`src/rtl/sprite_contact_unit.sv`:
```
// Computes the background ROM address and detects player contact with ground blocks and slime monsters.
// It also owns the health counter and the invulnerability timer. Latency: 1 cycle to contact outputs, 2 to health. No backpressure.
module sprite_contact_unit #(
  parameter int BG_W          = 551,
  parameter int BG_H          = 401,
  parameter int N_BLK         = 8,
  parameter int N_MON         = 2,
  parameter int INVULN_CYCLES = 300000000,
  parameter int HEALTH_INIT   = 3
) (
  input  logic               clk,
  input  logic               rstn,
  input  logic [9:0]         col_addr,
  input  logic [8:0]         row_addr,
  input  logic [9:0]         x_blue,
  input  logic [8:0]         y_blue,
  input  logic [N_BLK*10-1:0] x_ground,
  input  logic [N_BLK*9-1:0]  y_ground,
  input  logic [N_MON*10-1:0] x_slim,
  input  logic [N_MON*9-1:0]  y_slim,
  input  logic [N_MON-1:0]   slim_frozen,
  output logic [18:0]        bg_addr,
  output logic [N_BLK-1:0]   touched,
  output logic [N_BLK-1:0]   iced,
  output logic [N_MON-1:0]   broken,
  output logic               hit,
  output logic [3:0]         health,
  output logic               invuln,
  output logic               dead
);

  localparam int CW = (INVULN_CYCLES > 1) ? $clog2(INVULN_CYCLES) : 1;
  localparam logic [CW-1:0] CNT_LOAD = CW'(INVULN_CYCLES - 1);

  typedef enum logic {
    ARMED = 1'b0,
    GUARD = 1'b1
  } dmg_state_t;

  // All geometry is done in 11 bits so the right/bottom edges never wrap.
  logic [10:0] xb, yb, xb_right, yb_bot, foot;
  assign xb       = {1'b0, x_blue};
  assign yb       = {2'b0, y_blue};
  assign xb_right = xb + 11'd46;
  assign yb_bot   = yb + 11'd40;
  assign foot     = yb + 11'd41;

  logic        in_bg;
  logic [18:0] bg_addr_nxt;
  assign in_bg = (11'(col_addr) <= 11'(BG_W - 1)) && (11'(row_addr) <= 11'(BG_H - 1));
  assign bg_addr_nxt = in_bg ? (19'(row_addr) * 19'(BG_W) + 19'(col_addr)) : 19'd0;

  logic [N_BLK-1:0] touched_nxt;
  logic [N_MON-1:0] broken_nxt;

  genvar i;
  generate
    for (i = 0; i < N_BLK; i++) begin : g_blk
      logic [10:0] xg, yg;
      assign xg = {1'b0, x_ground[10*i +: 10]};
      assign yg = {2'b0, y_ground[9*i +: 9]};
      // Feet must land within the top three rows of the block.
      assign touched_nxt[i] = (xb <= xg + 11'd27) && (xb_right >= xg) &&
                              (foot >= yg) && (foot <= yg + 11'd2);
    end

    for (i = 0; i < N_MON; i++) begin : g_mon
      logic [10:0] xs, ys;
      logic        overlap;
      assign xs = {1'b0, x_slim[10*i +: 10]};
      assign ys = {2'b0, y_slim[9*i +: 9]};
      assign overlap = (xb <= xs + 11'd61) && (xb_right >= xs) &&
                       (yb <= ys + 11'd35) && (yb_bot >= ys);
      assign broken_nxt[i] = overlap && !slim_frozen[i];
    end
  endgenerate

  always_ff @(posedge clk) begin
    if (!rstn) begin
      bg_addr <= '0;
      touched <= '0;
      iced    <= '0;
      broken  <= '0;
    end else begin
      bg_addr <= bg_addr_nxt;
      touched <= touched_nxt;
      iced    <= iced | touched_nxt;
      broken  <= broken_nxt;
    end
  end

  dmg_state_t    state, state_nxt;
  logic [CW-1:0] cnt, cnt_nxt;
  logic [3:0]    health_nxt;
  logic          hit_nxt;

  always_ff @(posedge clk) begin
    if (!rstn) begin
      state  <= ARMED;
      cnt    <= '0;
      health <= 4'(HEALTH_INIT);
      hit    <= 1'b0;
    end else begin
      state  <= state_nxt;
      cnt    <= cnt_nxt;
      health <= health_nxt;
      hit    <= hit_nxt;
    end
  end

  // Overlap seen while guarded is dropped, not queued for later.
  always_comb begin
    state_nxt  = state;
    cnt_nxt    = cnt;
    health_nxt = health;
    hit_nxt    = 1'b0;
    case (state)
      ARMED: begin
        if ((|broken) && (health != 4'd0)) begin
          health_nxt = health - 4'd1;
          hit_nxt    = 1'b1;
          cnt_nxt    = CNT_LOAD;
          state_nxt  = GUARD;
        end
      end
      GUARD: begin
        if (cnt == '0) begin
          state_nxt = ARMED;
        end else begin
          cnt_nxt = cnt - CW'(1);
        end
      end
    endcase
  end

  assign invuln = (state == GUARD);
  assign dead   = (health == 4'd0);

endmodule

```
`config.mk`:
```
export PLATFORM = ihp-sg13g2
export DESIGN_NAME = sprite_contact_unit
export DESIGN_NICKNAME = d
export VERILOG_FILES = /design/src/rtl/sprite_contact_unit.sv
export SDC_FILE = /design/constraint.sdc
export NUM_CORES = 1
export LEC_CHECK = 0
export ABC_AREA = 0
export BUFFER_PORTS_ARGS = -buffer_cell sg13g2_buf_2
export CORE_MARGIN = 20
export CORE_UTILIZATION = 32
export DETAILED_ROUTE_END_ITERATION = 16
export PLACE_DENSITY = 0.61
export SLEW_MARGIN = 20
export SYNTH_ARGS = -nofsm -noshare
export SYNTH_HDL_FRONTEND = slang
export SYNTH_SLANG_ARGS = --single-unit
```
`constraint.sdc`:
```
create_clock -name clk -period 2.1 [get_ports clk]
set_clock_uncertainty 0.1 [all_clocks]
set_input_delay 0.105 -clock clk [delete_from_list [all_inputs] [get_ports clk]]
set_output_delay 0.105 -clock clk [all_outputs]
set_load 0.01 [all_outputs]
```
==> impl_metrics.ini, run 1 <==
[cts]
clock_latency_ns = 0.22
cts_buffers = 17
cts_root_buf = buf_16
cts_sinks = 72
htree_levels = 4
clk_pin_slew_worst_paths_ns = 0.03
cts.path.max_buffers = 2
cts_tree = done

[floorplanning]
initial_utilization_pct = 32.7
core_sq_um = 91000
pin_count = 276
dieArea_sq_um = 119000
die_h_um = 345
well_tap_count = 0
fp.dieW_um = 345
rows = 79

[critical_path]
max_stage_delay_ns = 0.26
slowest_stage = a221oi_1
critPathKind = in2reg
critical_path.cell_chain = buf_16 > nand3_1 > a21oi_1 > buf_2 > buf_1 > xnor2_1 > buf_1 > a21o_1 > a22oi_1 > nand3b_1 > a221oi_1 > buf_2 > a21oi_2 > nor4_2 > and4_1 > a21o_1
endpoint_kind = flip-flop
cp_num_buf_inv = 5
start_kind = primary input
path_delay_family = compound AO/OA/AOI/OAI gates
path_max_fanout = 6
crit_required_ns = 2.10
cp.arrival_ns = 2.03

[timing]
clock.fmax_ghz = 0.493
hold_viol = 0
finalCritPeriodShare_pct = 96.6
fanout_violations = 1
final_max_slew_viol_count = 0
min_period_ns = 2.03
grt_setup_unrepaired = yes
max-slew-margin-rel_pct = 86.9
tightest_slew_ns = 0.327
final-setup-viol-count = 0
finalSetupTns_ns = 0

[synth]
syn_area_sq_um = 29800
yosysTopAreaCell = dfrbpq_1
syn_inst = 2886
ys_ff_latch = 72
synth.top_cells.by_area = dfrbpq_1, o21ai_1, a21oi_1
ys_types = 39
syn_avg_cell_area_sq_um = 10.3
synthFlopType = dfrbpq_1
seq_area_frac_synth_pct = 11.8
yosysTopAreaCellShare_pct = 11.8
yosys_warnings = 1
synth_most_common_cell = o21ai_1
synth.cells.most_frequent = o21ai_1, buf_1, nor2_1

[grt]
antenna_found_initial = 0
grt_pass1_vias = 21000
grt_usage_pct = 9.23
grt_start_max_net_pins = 17
grt_pass1_wl_mm = 132
overflow = 0

[routing]
dr_wl_metal4_mm = 2.62
totalWireLength_mm = 86.8
drc_errors = 0
drt-vias-per-instance = 6.12
wl_metal2_mm = 42.7
dr_total_vias = 21100
dr.max_layer_used = Metal5
drt_iter0_markers = 1010
wire_per_inst_um = 25.2
drtAntennaViolNets = 0
first_pass_iters = 5
metal3_wirelength_mm = 41.5

[cells_and_area]
antenna_cells = 0
multi_input_area_sq_um = 22200
nets = 3672
seqCellArea_sq_um = 3530
drive_gt1_share_pct = 13.3
areaGrowthSynthToFinish_pct = 18.8
n_fill_cell = 6264

[power]
p_sw_share_pct = 34.0
finalPower_w = 0.00683
pwr-share-clk_pct = 24.7
peakVddDrop_v = 0.00402
p_int_w = 0.00451
pwr-share-seq_pct = 29.3
pwr-share-comb_pct = 45.9
power.leakage_nw = 3580
power.switching_w = 0.00232
p_per_area_nw_per_um2 = 193

[run_status]
outcome = finished, violations left
violations = fanout limit

[hold_path]
min_path_type = in2reg

[placed_design]
gp_congestion = 0.550
dp_hpwl_mm = 74.7
numPortBuffers = 275

[job]
drv_cap = 0
-- worst register-to-register path: stages, from the launching register on --
cell and delay (ns):
dfrbpq_1 0.21, or3_1 0.21, or4_1 0.21, nor2_1 0.17, and4_1 0.21, nand2_1 0.11, nand2_2 0.12, nor2_1 0.11
nand2b_1 0.11, nand3_1 0.11, o21ai_1 0.05, and2_1 0.11
-- state kept, by name (all words and copies together) (netlist names) --
name / cells
bg_addr: 19
broken: 2
cnt: 29
health: 4
hit: 1
iced: 8
invuln: 1
touched: 8
-- routing by layer --
metal,vias to the layer above,global-route usage (%)
Metal1,11000,-
Metal2,9615,21.2
Metal3,434,16.1
Metal4,5,0.135
Metal5,-,0
-- timing repair --
| item | in CTS | in global routing |
|---|---|---|
| hold buffers | 2 | 0 |
| setup buffers | 0 | 12 |
| gates resized for setup | 0 | 27 |
| hold endpoints to repair | 2 | 0 |
| endpoints found under the setup margin | 0 | 20 |
-- cell type report --
class,count,share of cell area (%)
Clock buffer,17,2.18
Clock inverter,8,0.123
Inverter,146,2.25
Multi-Input combinational cell,2269,62.8
Sequential cell,72,9.97
Tie cell,73,1.50
Timing Repair Buffer,861,21.2
-- final timing paths --
| path | from | end | slack (ns) | cells after the start |
|---|---|---|---|---|
| worst max register to register | cnt[0] | cnt[20] | 0.16 | 11 |
| worst min-delay path | rstn | iced[4] | 0.03 | 2 |
| worst max-delay path | y_blue[2] | iced[6] | 0.07 | 16 |
| worst min register to register | health[3] | health[3] | 0.19 | 2 |
-- kinds of logic after synthesis --
family          after synthesis  synth area share (%)
compound gates              925                  31.6
xor+xnor                    131                  6.39
simple gates               1200                  35.4
flops                        72                  11.8
other cells                   2                0.0488
mux                          13                 0.792
buf+inv                     543                  14.0
-- cells in the final DEF, fill, tap and decap left out, types with 13 or more instances in the layout --
cell / netlist / routed
a21o_1: 77 / 77
a21oi_1: 283 / 278
a221oi_1: 92 / 92
a22oi_1: 104 / 104
and2_1: 71 / 71
and3_1: 26 / 26
buf_1: 299 / 455
buf_16: 2 / 19
buf_2: 66 / 364
buf_4: 22 / 13
buf_8: 8 / 25
dfrbpq_1: 72 / 72
inv_1: 145 / 153
mux2_1: 13 / 13
nand2_1: 236 / 234
nand2b_1: 82 / 82
nand3_1: 110 / 110
nand3b_1: 29 / 29
nand4_1: 36 / 36
nor2_1: 291 / 290
nor2b_1: 74 / 73
nor3_1: 106 / 103
nor4_1: 40 / 33
o21ai_1: 362 / 362
or2_1: 43 / 43
or3_1: 19 / 19
or4_1: 18 / 18
tiehi: 1 / 72
xnor2_1: 102 / 102
xor2_1: 29 / 29
-- through the flow --
step / cells / area (sq um) / setup WS (ns) / hold slack (ns) / util, %
2_1_floorplan: 2957 / 30300 / 0.0142 / 0.119 / -
6_report: 3446 / 35400 / 0.0712 / 0.0335 / 38.9
3_3_place_gp: 3407 / 34200 / -0.161 / 0.174 / 37.6
5_1_grt: 3446 / 35400 / -0.0625 / 0.0425 / 38.9
3_5_place_dp: 3407 / 34200 / -0.153 / 0.180 / 37.6
4_1_cts: 3434 / 35100 / 0.0919 / 0.00340 / 38.5
-- power by group through the flow --
stage	clock, W	sequential, W	combinational [W]
CTS	0.00174	0.00201	0.00307
detailed placement	0	0.00202	0.00306
global route	0.00179	0.00201	0.00348
global placement	0	0.00202	0.00303
finish	0.00169	0.00200	0.00314
floorplan	0	0.00202	0.00211
(Power assumes the default switching activity.)
==> run 2, diff against run 1 <==
--- a/config.mk
+++ b/config.mk
@@ -11,6 +11,7 @@
 export CORE_UTILIZATION = 32
 export DETAILED_ROUTE_END_ITERATION = 16
 export PLACE_DENSITY = 0.61
+export RECOVER_POWER = 25
 export SLEW_MARGIN = 20
 export SYNTH_ARGS = -nofsm -noshare
 export SYNTH_HDL_FRONTEND = slang
==> impl_metrics.ini, run 2 (synthesis gave the netlist of run 1 again) <==
[critical_path]
endpoint_kind = flip-flop
start_kind = primary input
r2r_end = cnt[17]
crit_required_ns = 2.10
critPathKind = in2reg
crit_path_end = iced[6]
startpoint = y_blue[2]
cp.arrival_ns = 2.03
r2r_start = cnt[0]
r2r_slack_ns = 0.16
path_max_fanout = 6
ff2ff_path_depth = 11

[placed_design]
placed_cell_area_sq_um = 34200
gp_congestion = 0.550
dp_slack_ns = -0.153
dp_hpwl_mm = 74.7
numPortBuffers = 275

[timing]
max-slew-margin-rel_pct = 86.9
grt_setup_unrepaired = yes
final_max_slew_viol_count = 0
fin_ws_ns = 0.0691
final-setup-viol-count = 0
clock.fmax_ghz = 0.492
fanout_violations = 1
hold_viol = 0
finalCritPeriodShare_pct = 96.7
hold_slack_ns = 0.0338
tightest_slew_ns = 0.327
min_period_ns = 2.03

[cts]
cts_root_buf = buf_16
clk_pin_slew_worst_paths_ns = 0.03
cts_buffers = 17
cts_sinks = 72
cts_tree = done
cts.path.max_buffers = 2
clock_latency_ns = 0.22
htree_levels = 4

[power]
pwr-share-comb_pct = 45.9
power.switching_w = 0.00232
pwr-share-seq_pct = 29.4
p_per_area_nw_per_um2 = 193
p_sw_share_pct = 34.0
p_int_w = 0.00450
power.leakage_nw = 3580
peakVddDrop_v = 0.00401
pwr-share-clk_pct = 24.8

[floorplanning]
well_tap_count = 0
die_h_um = 345
core_sq_um = 91000
rows = 79
initial_utilization_pct = 32.7
dieArea_sq_um = 119000
pin_count = 276
fp.dieW_um = 345

[routing]
totalWireLength_mm = 86.8
wire_per_inst_um = 25.2
drt_iter0_markers = 1026
dr_total_vias = 21100
first_pass_iters = 5
drc_errors = 0
drt-vias-per-instance = 6.11
drtAntennaViolNets = 0

[grt]
antenna_found_initial = 0
grt_pass1_wl_mm = 132
grt_usage_pct = 9.23
grt_pass1_vias = 21000
overflow = 0
grt_start_max_net_pins = 17

[cells_and_area]
final_common_cell = buf_1
largest_reg_flops = 29
antenna_cells = 0
areaGrowthSynthToFinish_pct = 18.7
largest-register = cnt
drive_gt1_share_pct = 12.5
final_cell_mix = buf_1, o21ai_1, buf_2, nor2_1, a21oi_1
final_area_sq_um = 35300
nets = 3672
reg.largest.list = cnt x29, bg_addr x19

[run_status]
outcome = finished, violations left
violations = fanout limit

[hold_path]
min_path_type = in2reg

[job]
drv_cap = 0
[run 2: how the worst min path moves through the flow]
stage | start | to | cells past startpoint
after floorplan | col_addr[0] | bg_addr[0] | 2
after global placement | health[3] | health[3] | 2
after detailed placement | health[3] | health[3] | 2
after CTS | x_ground[69] | touched[6] | 3
after global routing | x_ground[69] | touched[6] | 3
final | rstn | iced[4] | 2
[run 2: layout make-up]
class,count,area (sq um)
clock buffer,17,771
clock inverter,8,43.5
fill,6279,55700
inverter,146,797
multi-input combinational,2269,22200
sequential,72,3530
tie,73,530
timing repair buffer,861,7460
[run 2: through the flow]
stage / utilization (%) / std cells / total power (W) / setup TNS [ns]
finish: 38.8 / 3446 / 0.00682 / 0
global route: 38.8 / 3446 / 0.00727 / -0.116
CTS: 38.5 / 3434 / 0.00682 / 0
detailed placement: 37.6 / 3407 / 0.00508 / -1.88
global placement: 37.6 / 3407 / 0.00505 / -1.16
floorplan: - / 2957 / 0.00414 / 0
[run 2: repair_timing]
| action | CTS | global route |
|---|---|---|
| hold endpoints to repair | 2 | 0 |
| setup buffers | 0 | 12 |
| hold buffers | 2 | 0 |
| endpoints found under the setup margin | 0 | 20 |
| resized for setup | 0 | 27 |
[run 2: metal layers]
layer	track usage [%]	wire length, um	vias up
Metal1	-	-	11000
Metal2	21.2	42400	9594
Metal4	0.135	2870	0
Metal3	16.1	41500	438
Metal5	0	0	-
[run 2: worst max-delay path: stages]
cell,delay (ns)
buf_16,0.05
nand3_1,0.17
a21oi_1,0.10
buf_2,0.11
xnor2_1,0.17
buf_1,0.12
a22oi_1,0.06
nor2_1,0.08
a221oi_1,0.05
nand3b_1,0.14
a221oi_1,0.26
buf_2,0.15
a21oi_2,0.06
nor4_2,0.16
and4_1,0.17
a21o_1,0.07
[run 2: power by group through the flow]
stage / sequential [W] / combinational (W) / clock [W]
2_1_floorplan: 0.00202 / 0.00211 / 0
3_3_place_gp: 0.00202 / 0.00303 / 0
3_5_place_dp: 0.00202 / 0.00306 / 0
4_1_cts: 0.00201 / 0.00307 / 0.00174
5_1_grt: 0.00201 / 0.00347 / 0.00179
6_report: 0.00200 / 0.00313 / 0.00169
==> run 3, diff against run 2 <==
--- a/config.mk
+++ b/config.mk
@@ -10,9 +10,10 @@
 export CORE_MARGIN = 20
 export CORE_UTILIZATION = 32
 export DETAILED_ROUTE_END_ITERATION = 16
-export PLACE_DENSITY = 0.61
+export PLACE_DENSITY = 0.59
 export RECOVER_POWER = 25
 export SLEW_MARGIN = 20
 export SYNTH_ARGS = -nofsm -noshare
 export SYNTH_HDL_FRONTEND = slang
 export SYNTH_SLANG_ARGS = --single-unit
+export TNS_END_PERCENT = 1
==> constraint.sdc (replaced) <==
create_clock -name clk -period 1.95 [get_ports clk]
set_clock_uncertainty 0.1 [all_clocks]
set_input_delay 0.0975 -clock clk [delete_from_list [all_inputs] [get_ports clk]]
set_output_delay 0.0975 -clock clk [all_outputs]
set_load 0.01 [all_outputs]
==> impl_metrics.ini, run 3 (synthesis gave the netlist of run 1 again) <==
[floorplanning]
rows = 79
well_tap_count = 0
core_sq_um = 91000
die_h_um = 345
initial_utilization_pct = 32.7
dieArea_sq_um = 119000
pin_count = 276
fp.dieW_um = 345

[timing]
final-setup-viol-count = 9
finalCritPeriodShare_pct = 102
finalSetupTns_ns = -0.123
final_max_slew_viol_count = 0
fin_ws_ns = -0.0308
fanout_violations = 1
clock.fmax_ghz = 0.505
tightest_slew_ns = 0.341
min_period_ns = 1.98
grt_setup_unrepaired = yes
max-slew-margin-rel_pct = 86.4
hold_viol = 0

[routing]
drt-vias-per-instance = 5.93
drc_errors = 0
drtAntennaViolNets = 0
wl_metal2_mm = 42.9
drt_iter0_markers = 1117
dr_total_vias = 21400
first_pass_iters = 5
totalWireLength_mm = 87.1
wire_per_inst_um = 24.1
metal3_wirelength_mm = 41.9
dr_wl_metal4_mm = 2.26

[grt]
overflow = 0
grt_usage_pct = 9.25
grt_pass1_vias = 21700
antenna_found_initial = 0
grt_pass1_wl_mm = 132
grt_start_max_net_pins = 17

[cells_and_area]
antenna_cells = 0
reg.largest.list = cnt x29, bg_addr x19
final_cell_mix = buf_1, o21ai_1, buf_2, nor2_1, a21oi_1
n_fill_cell = 6270
areaGrowthSynthToFinish_pct = 23.6
nets = 3840
drive_gt1_share_pct = 13.0
largest-register = cnt
largest_reg_flops = 29
final_common_cell = buf_1

[critical_path]
cp_num_buf_inv = 7
endpoint_kind = flip-flop
start_kind = primary input
slowest_stage = and3_2
crit_required_ns = 1.93
path_depth = 17
critPathKind = in2reg
path_max_fanout = 5
path_delay_family = buffers and inverters
ff2ff_path_depth = 11
cpMostUsedCell = buf_2
cp.arrival_ns = 1.96
critical_path.cell_chain = buf_8 > buf_8 > and3_2 > o21ai_1 > buf_2 > a21oi_2 > buf_2 > xnor2_1 > buf_2 > buf_1 > a22oi_1 > o21ai_1 > nor3_1 > nor4_1 > nand4_1 > buf_1 > a221oi_1
max_stage_delay_ns = 0.18

[power]
peakVddDrop_v = 0.00601
power.leakage_nw = 3490
p_per_area_nw_per_um2 = 204
finalPower_w = 0.00751

[cts]
cts_sinks = 72
clock_latency_ns = 0.22
clk_pin_slew_worst_paths_ns = 0.03
htree_levels = 4
cts_buffers = 17
cts_root_buf = buf_16
cts_tree = done
cts.path.max_buffers = 2

[run_status]
violations = fanout limit, setup timing
outcome = finished, violations left

[hold_path]
min_path_type = in2reg
min_path_cells = 4

[job]
drv_cap = 0

[placed_design]
numPortBuffers = 275
dp_hpwl_mm = 74.9
gp_congestion = 0.543
## run 3: cell count changes in the layout (fill, tap and decap cells not counted), sizes merged
cell,previous run,this run
buf,876,1045
dlygate4sd3,2,1
## run 3: path summary, 6_finish.rpt
kind,from,slack [ns],to
worst max register to register,cnt[1],0.16,cnt[5]
worst min register to register,health[3],0.19,health[3]
worst max-delay path,y_blue[0],-0.03,touched[3]
worst min-delay path,x_slim[19],0.05,broken[1]
## run 3: what timing repair did
| action | 4_1_cts | 5_1_grt |
|---|---|---|
| hold endpoints to repair | 1 | 0 |
| hold buffers | 1 | 0 |
| resized for setup | 18 | 75 |
| setup buffers | 7 | 34 |
| pin swaps | 11 | 70 |
| setup endpoints to repair | 16 | 31 |
## run 3: report_power, final
group / internal (W) / switching [W]
registers: 0.00213 / 0.0000327
logic: 0.00155 / 0.00197
clock network: 0.00127 / 0.000559
total: 0.00495 / 0.00256
## run 3: routing by layer
metal | GRT usage (%) | vias up | part of all wire (%)
Metal2 | 21.0 | 9715 | 49
Metal4 | 0 | 2 | 2.6
Metal1 | - | 11400 | -
Metal5 | 0 | - | 0.010
Metal3 | 16.4 | 371 | 48
## run 3: tightest hold or removal path, cell delays in order
cell and delay (ns):
buf_2 0.07, nand2_1 0.05, a21oi_1 0.06, nor4_2 0.04
## run 3: metrics by stage
stage	instance area, sq um	utilization [%]	worst slack [ns]	hold WS, ns	instances
after CTS	36200	39.7	-0.0251	0.0211	3580
final	36800	40.4	-0.0308	0.0515	3614
after global placement	35200	38.6	-0.421	0.173	3547
after detailed placement	35200	38.6	-0.422	0.180	3547
after global routing	36800	40.4	-0.164	0.0613	3614
after floorplan	30400	-	-0.0695	0.112	2957
## run 3: area by class of cell
type / instances / area, sq um / area share (%)
Inverter: 146 / 797 / 2.16
Tie cell: 73 / 530 / 1.44
Clock buffer: 17 / 771 / 2.10
Multi-Input combinational cell: 2269 / 22400 / 60.8
Sequential cell: 72 / 3530 / 9.59
Timing Repair Buffer: 1029 / 8750 / 23.8
Clock inverter: 8 / 43.5 / 0.118
